<file path="config.mk">
export PLATFORM = ihp-sg13g2
export DESIGN_NAME = ram_port_arbiter_flat
export DESIGN_NICKNAME = d
export VERILOG_FILES = /design/src/rtl/ram_port_arbiter_if.sv /design/src/rtl/ram_port_arbiter.sv /design/src/flat_wrapper.sv
export SDC_FILE = /design/constraint.sdc
export NUM_CORES = 1
export LEC_CHECK = 0
export BUFFER_PORTS_ARGS = -buffer_cell sg13g2_buf_2
export CORE_ASPECT_RATIO = 2
export CORE_MARGIN = 20
export CORE_UTILIZATION = 50
export CTS_BUF_LIST = sg13g2_buf_16
export CTS_CLUSTER_SIZE = 4
export DETAILED_ROUTE_END_ITERATION = 10
export PLACE_DENSITY = 0.81
export SLEW_MARGIN = 20
export SYNTH_ARGS = -nofsm -noshare
export SYNTH_HDL_FRONTEND = slang
export SYNTH_SLANG_ARGS = --single-unit
</file>
<file path="constraint.sdc">
create_clock -name clk -period 3.4 [get_ports clk]
set_input_delay 0.68 -clock clk [delete_from_list [all_inputs] [get_ports clk]]
set_output_delay 0.68 -clock clk [all_outputs]
set_load 0.02 [all_outputs]
</file>
<file path="src/rtl/ram_port_arbiter_if.sv">
// Bus-master port of the RAM arbiter: FemtoRV32-style one-cycle strobes
// with registered read data and per-direction busy flags.
interface ram_port_arbiter_if #(
  parameter int AW = 14,
  parameter int DW = 32
);
  logic [AW-1:0]   addr;
  logic [DW-1:0]   wdata;
  logic [DW/8-1:0] wmask;
  logic            rstrb;
  logic [DW-1:0]   rdata;
  logic            rbusy;
  logic            wbusy;

  modport master (output addr, wdata, wmask, rstrb, input rdata, rbusy, wbusy);
  modport slave  (input addr, wdata, wmask, rstrb, output rdata, rbusy, wbusy);
endinterface

</file>
<file path="src/rtl/ram_port_arbiter.sv">
// Round-robin arbiter sharing one single-port BRAM between two bus masters
// (M0 = CPU, M1 = DMA); per-master request capture plus a 3-state sequencer.
module ram_port_capture #(
  parameter int AW = 14,
  parameter int DW = 32
) (
  input  logic            clk,
  input  logic            reset,
  input  logic [AW-1:0]   addr,
  input  logic [DW-1:0]   wdata,
  input  logic [DW/8-1:0] wmask,
  input  logic            rstrb,
  input  logic            done,
  input  logic            rd_load,
  input  logic [DW-1:0]   ram_rdata,
  output logic            pend,
  output logic            is_read,
  output logic [AW-1:0]   cap_addr,
  output logic [DW-1:0]   cap_wdata,
  output logic [DW/8-1:0] cap_wmask,
  output logic [DW-1:0]   rdata,
  output logic            rbusy,
  output logic            wbusy,
  output logic            err
);
  logic strobe, accept;

  assign strobe = rstrb | (|wmask);
  // A strobe landing on the edge that retires the current request is a legal re-issue
  assign accept = strobe & (~pend | done);
  assign err    = (strobe & pend & ~done) | (rstrb & (|wmask));
  assign rbusy  = pend & is_read;
  assign wbusy  = pend & ~is_read;

  always_ff @(posedge clk) begin
    if (reset) begin
      pend      <= 1'b0;
      is_read   <= 1'b0;
      cap_addr  <= '0;
      cap_wdata <= '0;
      cap_wmask <= '0;
      rdata     <= '0;
    end else begin
      if (accept) begin
        pend      <= 1'b1;
        is_read   <= ~(|wmask);
        cap_addr  <= addr;
        cap_wdata <= wdata;
        cap_wmask <= wmask;
      end else if (done) begin
        pend <= 1'b0;
      end
      if (rd_load) rdata <= ram_rdata;
    end
  end
endmodule

module ram_port_arbiter #(
  parameter int AW = 14,
  parameter int DW = 32
) (
  input  logic                clk,
  input  logic                reset,
  ram_port_arbiter_if.slave   m0,
  ram_port_arbiter_if.slave   m1,
  output logic [AW-1:0]       ram_addr,
  output logic [DW-1:0]       ram_wdata,
  output logic [DW/8-1:0]     ram_wmask,
  output logic                ram_en,
  input  logic [DW-1:0]       ram_rdata,
  output logic                owner,
  output logic                proto_err
);
  localparam int NM = 2;
  localparam int MW = DW / 8;

  typedef enum logic [1:0] {IDLE, ACCESS, RDATA} state_t;

  logic [NM-1:0][AW-1:0] req_addr, cap_addr;
  logic [NM-1:0][DW-1:0] req_wdata, cap_wdata, rdata_v;
  logic [NM-1:0][MW-1:0] req_wmask, cap_wmask;
  logic [NM-1:0]         req_rstrb, pend_v, is_read_v, rbusy_v, wbusy_v, err_v;
  logic [NM-1:0]         done, rd_load;

  state_t state, state_nxt;
  logic   grant, grant_nxt, last_grant, last_nxt, owner_q, owner_nxt, proto_q, win;

  assign req_addr  = {m1.addr,  m0.addr};
  assign req_wdata = {m1.wdata, m0.wdata};
  assign req_wmask = {m1.wmask, m0.wmask};
  assign req_rstrb = {m1.rstrb, m0.rstrb};

  assign m0.rdata = rdata_v[0];
  assign m0.rbusy = rbusy_v[0];
  assign m0.wbusy = wbusy_v[0];
  assign m1.rdata = rdata_v[1];
  assign m1.rbusy = rbusy_v[1];
  assign m1.wbusy = wbusy_v[1];

  assign owner     = owner_q;
  assign proto_err = proto_q;

  generate
    for (genvar i = 0; i < NM; i++) begin : g_cap
      ram_port_capture #(.AW(AW), .DW(DW)) u_cap (
        .clk       (clk),
        .reset     (reset),
        .addr      (req_addr[i]),
        .wdata     (req_wdata[i]),
        .wmask     (req_wmask[i]),
        .rstrb     (req_rstrb[i]),
        .done      (done[i]),
        .rd_load   (rd_load[i]),
        .ram_rdata (ram_rdata),
        .pend      (pend_v[i]),
        .is_read   (is_read_v[i]),
        .cap_addr  (cap_addr[i]),
        .cap_wdata (cap_wdata[i]),
        .cap_wmask (cap_wmask[i]),
        .rdata     (rdata_v[i]),
        .rbusy     (rbusy_v[i]),
        .wbusy     (wbusy_v[i]),
        .err       (err_v[i])
      );
    end
  endgenerate

  // Both pending: the master not granted last time wins
  assign win = (pend_v == 2'b11) ? ~last_grant : pend_v[1];

  always_ff @(posedge clk) begin
    if (reset) begin
      state      <= IDLE;
      grant      <= 1'b0;
      last_grant <= 1'b1;
      owner_q    <= 1'b0;
      proto_q    <= 1'b0;
    end else begin
      state      <= state_nxt;
      grant      <= grant_nxt;
      last_grant <= last_nxt;
      owner_q    <= owner_nxt;
      proto_q    <= proto_q | (|err_v);
    end
  end

  always_comb begin
    state_nxt = state;
    grant_nxt = grant;
    last_nxt  = last_grant;
    owner_nxt = owner_q;
    done      = '0;
    rd_load   = '0;
    ram_en    = 1'b0;
    ram_addr  = '0;
    ram_wdata = '0;
    ram_wmask = '0;
    case (state)
      IDLE: begin
        if (|pend_v) begin
          grant_nxt = win;
          last_nxt  = win;
          owner_nxt = win;
          state_nxt = ACCESS;
        end
      end
      ACCESS: begin
        // Gated by reset so an abandoned write never lands on the reset edge
        if (!reset) begin
          ram_en   = 1'b1;
          ram_addr = cap_addr[grant];
          if (!is_read_v[grant]) begin
            ram_wdata = cap_wdata[grant];
            ram_wmask = cap_wmask[grant];
          end
        end
        if (is_read_v[grant]) begin
          state_nxt = RDATA;
        end else begin
          done[grant] = 1'b1;
          state_nxt   = IDLE;
        end
      end
      RDATA: begin
        done[grant]    = 1'b1;
        rd_load[grant] = 1'b1;
        state_nxt      = IDLE;
      end
      default: state_nxt = IDLE;
    endcase
  end
endmodule

</file>
<file path="src/flat_wrapper.sv">
// flat-port wrapper written by rule: the top's interface ports become plain ports
module ram_port_arbiter_flat 
#(
  parameter int AW = 14,
  parameter int DW = 32
)
  (clk, reset, ram_addr, ram_wdata, ram_wmask, ram_en, ram_rdata, owner, proto_err, m0_addr, m0_wdata, m0_wmask, m0_rstrb, m0_rdata, m0_rbusy, m0_wbusy, m1_addr, m1_wdata, m1_wmask, m1_rstrb, m1_rdata, m1_rbusy, m1_wbusy);
  ram_port_arbiter_if #(.AW(AW), .DW(DW)) m0_i ();
  ram_port_arbiter_if #(.AW(AW), .DW(DW)) m1_i ();
  input  logic clk;
  input  logic reset;
  output logic [AW-1:0] ram_addr;
  output logic [DW-1:0] ram_wdata;
  output logic [DW/8-1:0] ram_wmask;
  output logic ram_en;
  input  logic [DW-1:0] ram_rdata;
  output logic owner;
  output logic proto_err;
  input wire logic [$bits(m0_i.addr)-1:0] m0_addr;
  input wire logic [$bits(m0_i.wdata)-1:0] m0_wdata;
  input wire logic [$bits(m0_i.wmask)-1:0] m0_wmask;
  input wire logic [$bits(m0_i.rstrb)-1:0] m0_rstrb;
  output wire logic [$bits(m0_i.rdata)-1:0] m0_rdata;
  output wire logic [$bits(m0_i.rbusy)-1:0] m0_rbusy;
  output wire logic [$bits(m0_i.wbusy)-1:0] m0_wbusy;
  input wire logic [$bits(m1_i.addr)-1:0] m1_addr;
  input wire logic [$bits(m1_i.wdata)-1:0] m1_wdata;
  input wire logic [$bits(m1_i.wmask)-1:0] m1_wmask;
  input wire logic [$bits(m1_i.rstrb)-1:0] m1_rstrb;
  output wire logic [$bits(m1_i.rdata)-1:0] m1_rdata;
  output wire logic [$bits(m1_i.rbusy)-1:0] m1_rbusy;
  output wire logic [$bits(m1_i.wbusy)-1:0] m1_wbusy;
  assign m0_i.addr = m0_addr;
  assign m0_i.wdata = m0_wdata;
  assign m0_i.wmask = m0_wmask;
  assign m0_i.rstrb = m0_rstrb;
  assign m0_rdata = m0_i.rdata;
  assign m0_rbusy = m0_i.rbusy;
  assign m0_wbusy = m0_i.wbusy;
  assign m1_i.addr = m1_addr;
  assign m1_i.wdata = m1_wdata;
  assign m1_i.wmask = m1_wmask;
  assign m1_i.rstrb = m1_rstrb;
  assign m1_rdata = m1_i.rdata;
  assign m1_rbusy = m1_i.rbusy;
  assign m1_wbusy = m1_i.wbusy;
  ram_port_arbiter #(.AW(AW), .DW(DW)) u_core (.clk(clk), .reset(reset), .m0(m0_i), .m1(m1_i), .ram_addr(ram_addr), .ram_wdata(ram_wdata), .ram_wmask(ram_wmask), .ram_en(ram_en), .ram_rdata(ram_rdata), .owner(owner), .proto_err(proto_err));
endmodule
</file>
Word level (Yosys, flattened, before mapping)

Cells that the tools add are included.

Bits in registers: 173
Logic and storage cells: 90
Bits of input ports: 136
Output and inout port bits: 121

Bitwise gates (word level): 28
$lt $le $gt $ge: 2
Mux-type cells: 31
Reduce and logical (&&, ||, !) cells: 9
Equal/unequal tests: 4

Operators with widths:

| operator                                                    | count |
|---|---|
| 2-to-1 mux 32 bit                                           | 5 |
| 2-to-1 mux 14 bit                                           | 4 |
| 2-to-1 mux 4 bit                                            | 5 |
| bitwise AND 1 bit                                           | 12 |
| 2-to-1 mux 1 bit                                            | 10 |
| NOT 1 bit                                                   | 9 |
| 2-to-1 mux 2 bit                                            | 4 |
| one-hot mux 2 bit (2 select lines)                          | 2 |
| OR reduction 4 bit                                          | 2 |
| bitwise OR 1 bit                                            | 7 |
| equality test 2 bit (second input constant)                 | 2 |
| nonzero test 2 bit                                          | 2 |
| OR reduction 2 bit                                          | 2 |
| equality test 2 x 1 -> 1 bit (second input constant)        | 1 |
| zero test 2 bit                                             | 1 |
| less-than comparator 1 x 2 -> 1 bit (second input constant) | 1 |
| inequality test 2 x 1 -> 1 bit (second input constant)      | 1 |
| AND reduction 2 bit                                         | 1 |
| demux 1 bit (select 1 bit)                                  | 1 |
| >= comparator 1 bit (second input constant)                 | 1 |
| logical AND 1 bit                                           | 1 |

Depth between registers and ports, before layout

Word-level depth: 11
Gate-level depth with buffers: 8

Hierarchy

A second synthesis with hierarchy kept.

Cell total of the unflattened synthesis: 1185
Area total of the unflattened synthesis: 19008.1 sq um

By module, submodules not included:

| module           | area each (sq um) | cells each | instances |
|---|---|---|---|
| ram_port_capture | 8573.0            | 511        | 2 |
| ram_port_arbiter | 1862.0            | 163        | 1 |

Worst setup path after synthesis

Ideal clock, no wire load.

Path kind: input to output
Start: input reset
End: output ram_addr[0]
Path buffers: 2
Stages: 4
Arrival time: 1.168 ns
Setup slack: 1.552 ns
Path through: nand2b_1 > buf_1 > buf_1 > nor2_1

Cells in the longest elaborated chain, start to end: 2

RTL lines:

| item               | line                    | source |
|---|---|---|
| start: declaration | flat_wrapper.sv:11      | `input logic reset;` |
| 2-to-1 mux 14 bit  | ram_port_arbiter.sv:169 | `if (!reset) begin` |
| 2-to-1 mux 14 bit  | ram_port_arbiter.sv:158 | `case (state)` |
| end: declaration   | flat_wrapper.sv:12      | `output logic [AW-1:0] ram_addr;` |

Every way passes these cells.

==> results.yml <==
outcome:
  status: "finished with violations"
  violations: "max-fanout violations"
global_routing:
  grt_max_degree: 17
  antenna_found_initial: 0
  overflow: 0
  grt_pass1_wl_um: 56500
  grt_util_all_layers_pct: 10.8
  first_global_vias: 7797
power_and_ir_drop:
  p_sw_mw: 1.09
  p_comb_share_pct: 6.2
  pwr-share-clk_pct: 46.9
  seq_power_share_pct: 46.9
  p_int_mw: 5.10
  p_leak_nw: 699
  ir_worst_vdd_mv: 8.83
  p_per_area_nw_per_um2: 295
  swShare_pct: 17.6
worst_setup_path:
  critPathKind: "flip-flop to output port"
  required_ps: 2720
  cp_common_cell: "buf_1"
  path_cells: "buf_1, nor2_1, buf_1, buf_1, a22oi_1, nor2_1, buf_2"
  critical_path_buf_inv_count: 4
  crit_path_start: "u_core.owner$_SDFFE_PP0P_"
  cp_top_family: "buffers and inverters"
  cp-start-kind: "flip-flop"
  end_kind: "output port"
  cp.arrival_ps: 1720
  r2r_start: "u_core.g_cap[1].u_cap.is_read$_SDFFE_PP0P_"
  path_max_fanout: 8
  cp_slowest_cell: "nor2_1"
  cp_slowest_stage_delay_ps: 290
finish:
  antenna-diode-count: 0
  nets: 1557
  drive_gt1_share_pct: 28.7
  area_growth_syn_to_layout_pct: 37.9
  post-route-util_pct: 70.5
  fillers: 1377
logic_synthesis:
  yosysWarnings: 1
  syn-cell-area_sq_um: 15200
  synth.top_cells.by_count: "nand2_1 (285), dfrbpq_1 (173), a21oi_1 (135)"
  synth.largest_area_cell: "dfrbpq_1"
  synth_seq_cells: 173
  postSynthAreaPerCell_sq_um: 16.6
  yosys-top-cells-area: "dfrbpq_1 (56%), nand2_1 (14%), a21oi_1 (8.1%)"
  synth_cells: 915
  synth_cell_types: 29
  synth_ff_type: "dfrbpq_1"
  ys_seq_area_share_pct: 55.7
  yosysMostFrequentCell: "nand2_1"
  netlist.area_leader.share_pct: 55.7
routing:
  wl_metal3_um: 16500
  drt-total-wl_um: 37600
  drtIter0Drc: 431
  vias_per_cell: 5.35
  vias: 7665
  dr.pass1.iters: 7
  top_layer_used: "Metal4"
  drc: 0
  metal2Wirelength_um: 20200
  metal4_wirelength_um: 1000
  wl_per_cell_um: 26.3
  ant_nets: 0
place:
  dpl.hpwl_um: 29700
  gp_congestion: 0.571
  portBuffers: 256
floorplan:
  initial_core_util_pct: 51.2
  rows: 64
  dieArea_sq_um: 46800
  coreArea_sq_um: 29700
  ios: 257
  nWellTaps: 0
  die_width_um: 163
  die_h_um: 287
sta:
  fanout_violations: 1
  finalCriticalPeriod_ps: 2400
  drv_slew: 0
  fmax_ghz: 0.417
  hold_violations: 0
  holdWs_ps: 293
  tightest_slew_ps: 402
  fin_crit_sh_pct: 70.5
  rsz0062_at_grt: "no"
  setup_viol: 0
  fin_tns_setup_ps: 0
  fin_skew_ps: 11.3
  slew_headroom_pct: 84.0
cts:
  cts-root-buf: "buf_16"
  cts_resized: 0
  cts_hold_buf: 0
  clockBufferDepth: 3
  cts_buffers: 49
  insertion_delay_ps: 290
  clock_sinks: 173
  tritoncts: "done"
  postCtsSetupBuffers: 0
  cts.clk_slew.worst_paths_ps: 20
  htreeDepth: 5
worst_hold_path:
  hold_class: "flip-flop to flip-flop"
  hold_start: "u_core.g_cap[1].u_cap.rdata[3]$_SDFFE_PP0P_"
run:
  cap_viol_max_count: 0
==> worst min-delay path: cells and delay by family (launching register included) <==
kind | cells | cell delay, ps
AO/OA/AOI/OAI | 1 | 50
AND/OR/NAND/NOR | 1 | 30
flip-flops | 1 | 170
==> state kept, by name, indices dropped and copies added, names as in the netlist <==
name                          count
u_core.g_cap.u_cap.is_read        2
u_core.g_cap.u_cap.cap_wmask      8
u_core.g_cap.u_cap.rdata         64
u_core.last_grant                 1
u_core.proto_err                  1
u_core.g_cap.u_cap.pend           2
u_core.g_cap.u_cap.cap_addr      28
u_core.state                      2
u_core.owner                      1
u_core.g_cap.u_cap.cap_wdata     64
==> final timing paths <==
path | endpoint | slack (ps) | cells past startpoint
worst min-delay path | u_core.g_cap[1].u_cap.rdata[3]$_SDFFE_PP0P_ | 290 | 2
worst max register to register | u_core.g_cap[1].u_cap.cap_addr[0]$_SDFFE_PP0P_ | 1260 | 8
worst min register to register | u_core.g_cap[1].u_cap.rdata[3]$_SDFFE_PP0P_ | 290 | 2
worst max-delay path | ram_wdata[23] | 1000 | 7
==> power by group through the flow <==
stage	clock network [mW]	logic, mW	registers [mW]
after floorplan	0	0.247	2.92
final	2.91	0.382	2.91
after global routing	3.02	0.425	2.91
after CTS	2.92	0.378	2.91
after detailed placement	0	0.375	2.93
after global placement	0	0.370	2.92
==> cell usage in the layout, fill, tap and decap left out, types with 17 or more instances in the layout <==
| cell | n |
|---|---|
| nand2_1 | 285 |
| buf_2 | 259 |
| buf_16 | 49 |
| a21oi_1 | 135 |
| nor2_1 | 61 |
| dfrbpq_1 | 173 |
| buf_1 | 99 |
| and2_1 | 18 |
| inv_1 | 17 |
| tiehi | 173 |
| a21oi_2 | 50 |
| a22oi_1 | 36 |
| nand2_2 | 50 |
==> cell families after synthesis <==
| kind of cell | after synthesis | share of synthesized area (%) |
|---|---|---|
| AND/OR/NAND/NOR | 434 | 22.5 |
| AO/OA/AOI/OAI | 227 | 15.9 |
| flip-flops | 173 | 55.7 |
| buffers and inverters | 80 | 5.82 |
| other | 1 | 0.0477 |
==> area by class of cell <==
| type | count | area, sq um | share of cell area [%] |
|---|---|---|---|
| Clock buffer | 49 | 2220 | 10.6 |
| Sequential cell | 173 | 8480 | 40.4 |
| Clock inverter | 13 | 70.8 | 0.338 |
| Inverter | 5 | 32.7 | 0.156 |
| Tie cell | 173 | 1260 | 5.99 |
| Multi-Input combinational cell | 661 | 5840 | 27.9 |
| Timing Repair Buffer | 358 | 3070 | 14.6 |
==> per-layer routing <==
layer	track usage, %	vias to the layer above
Metal2	28.3	3485
Metal5	0	-
Metal4	0.164	0
Metal1	-	4010
Metal3	16.1	170
==> through the flow <==
stage / cells / total power [mW] / cell area [sq um] / setup WS, ps
CTS: 1432 / 6.21 / 21000 / 975
global route: 1432 / 6.36 / 21000 / 785
floorplan: 1087 / 3.16 / 16500 / 1550
finish: 1432 / 6.20 / 21000 / 1000
global placement: 1370 / 3.29 / 18700 / 1070
detailed placement: 1370 / 3.30 / 18700 / 1020
No activity file was read; power rests on OpenSTA's default activity.
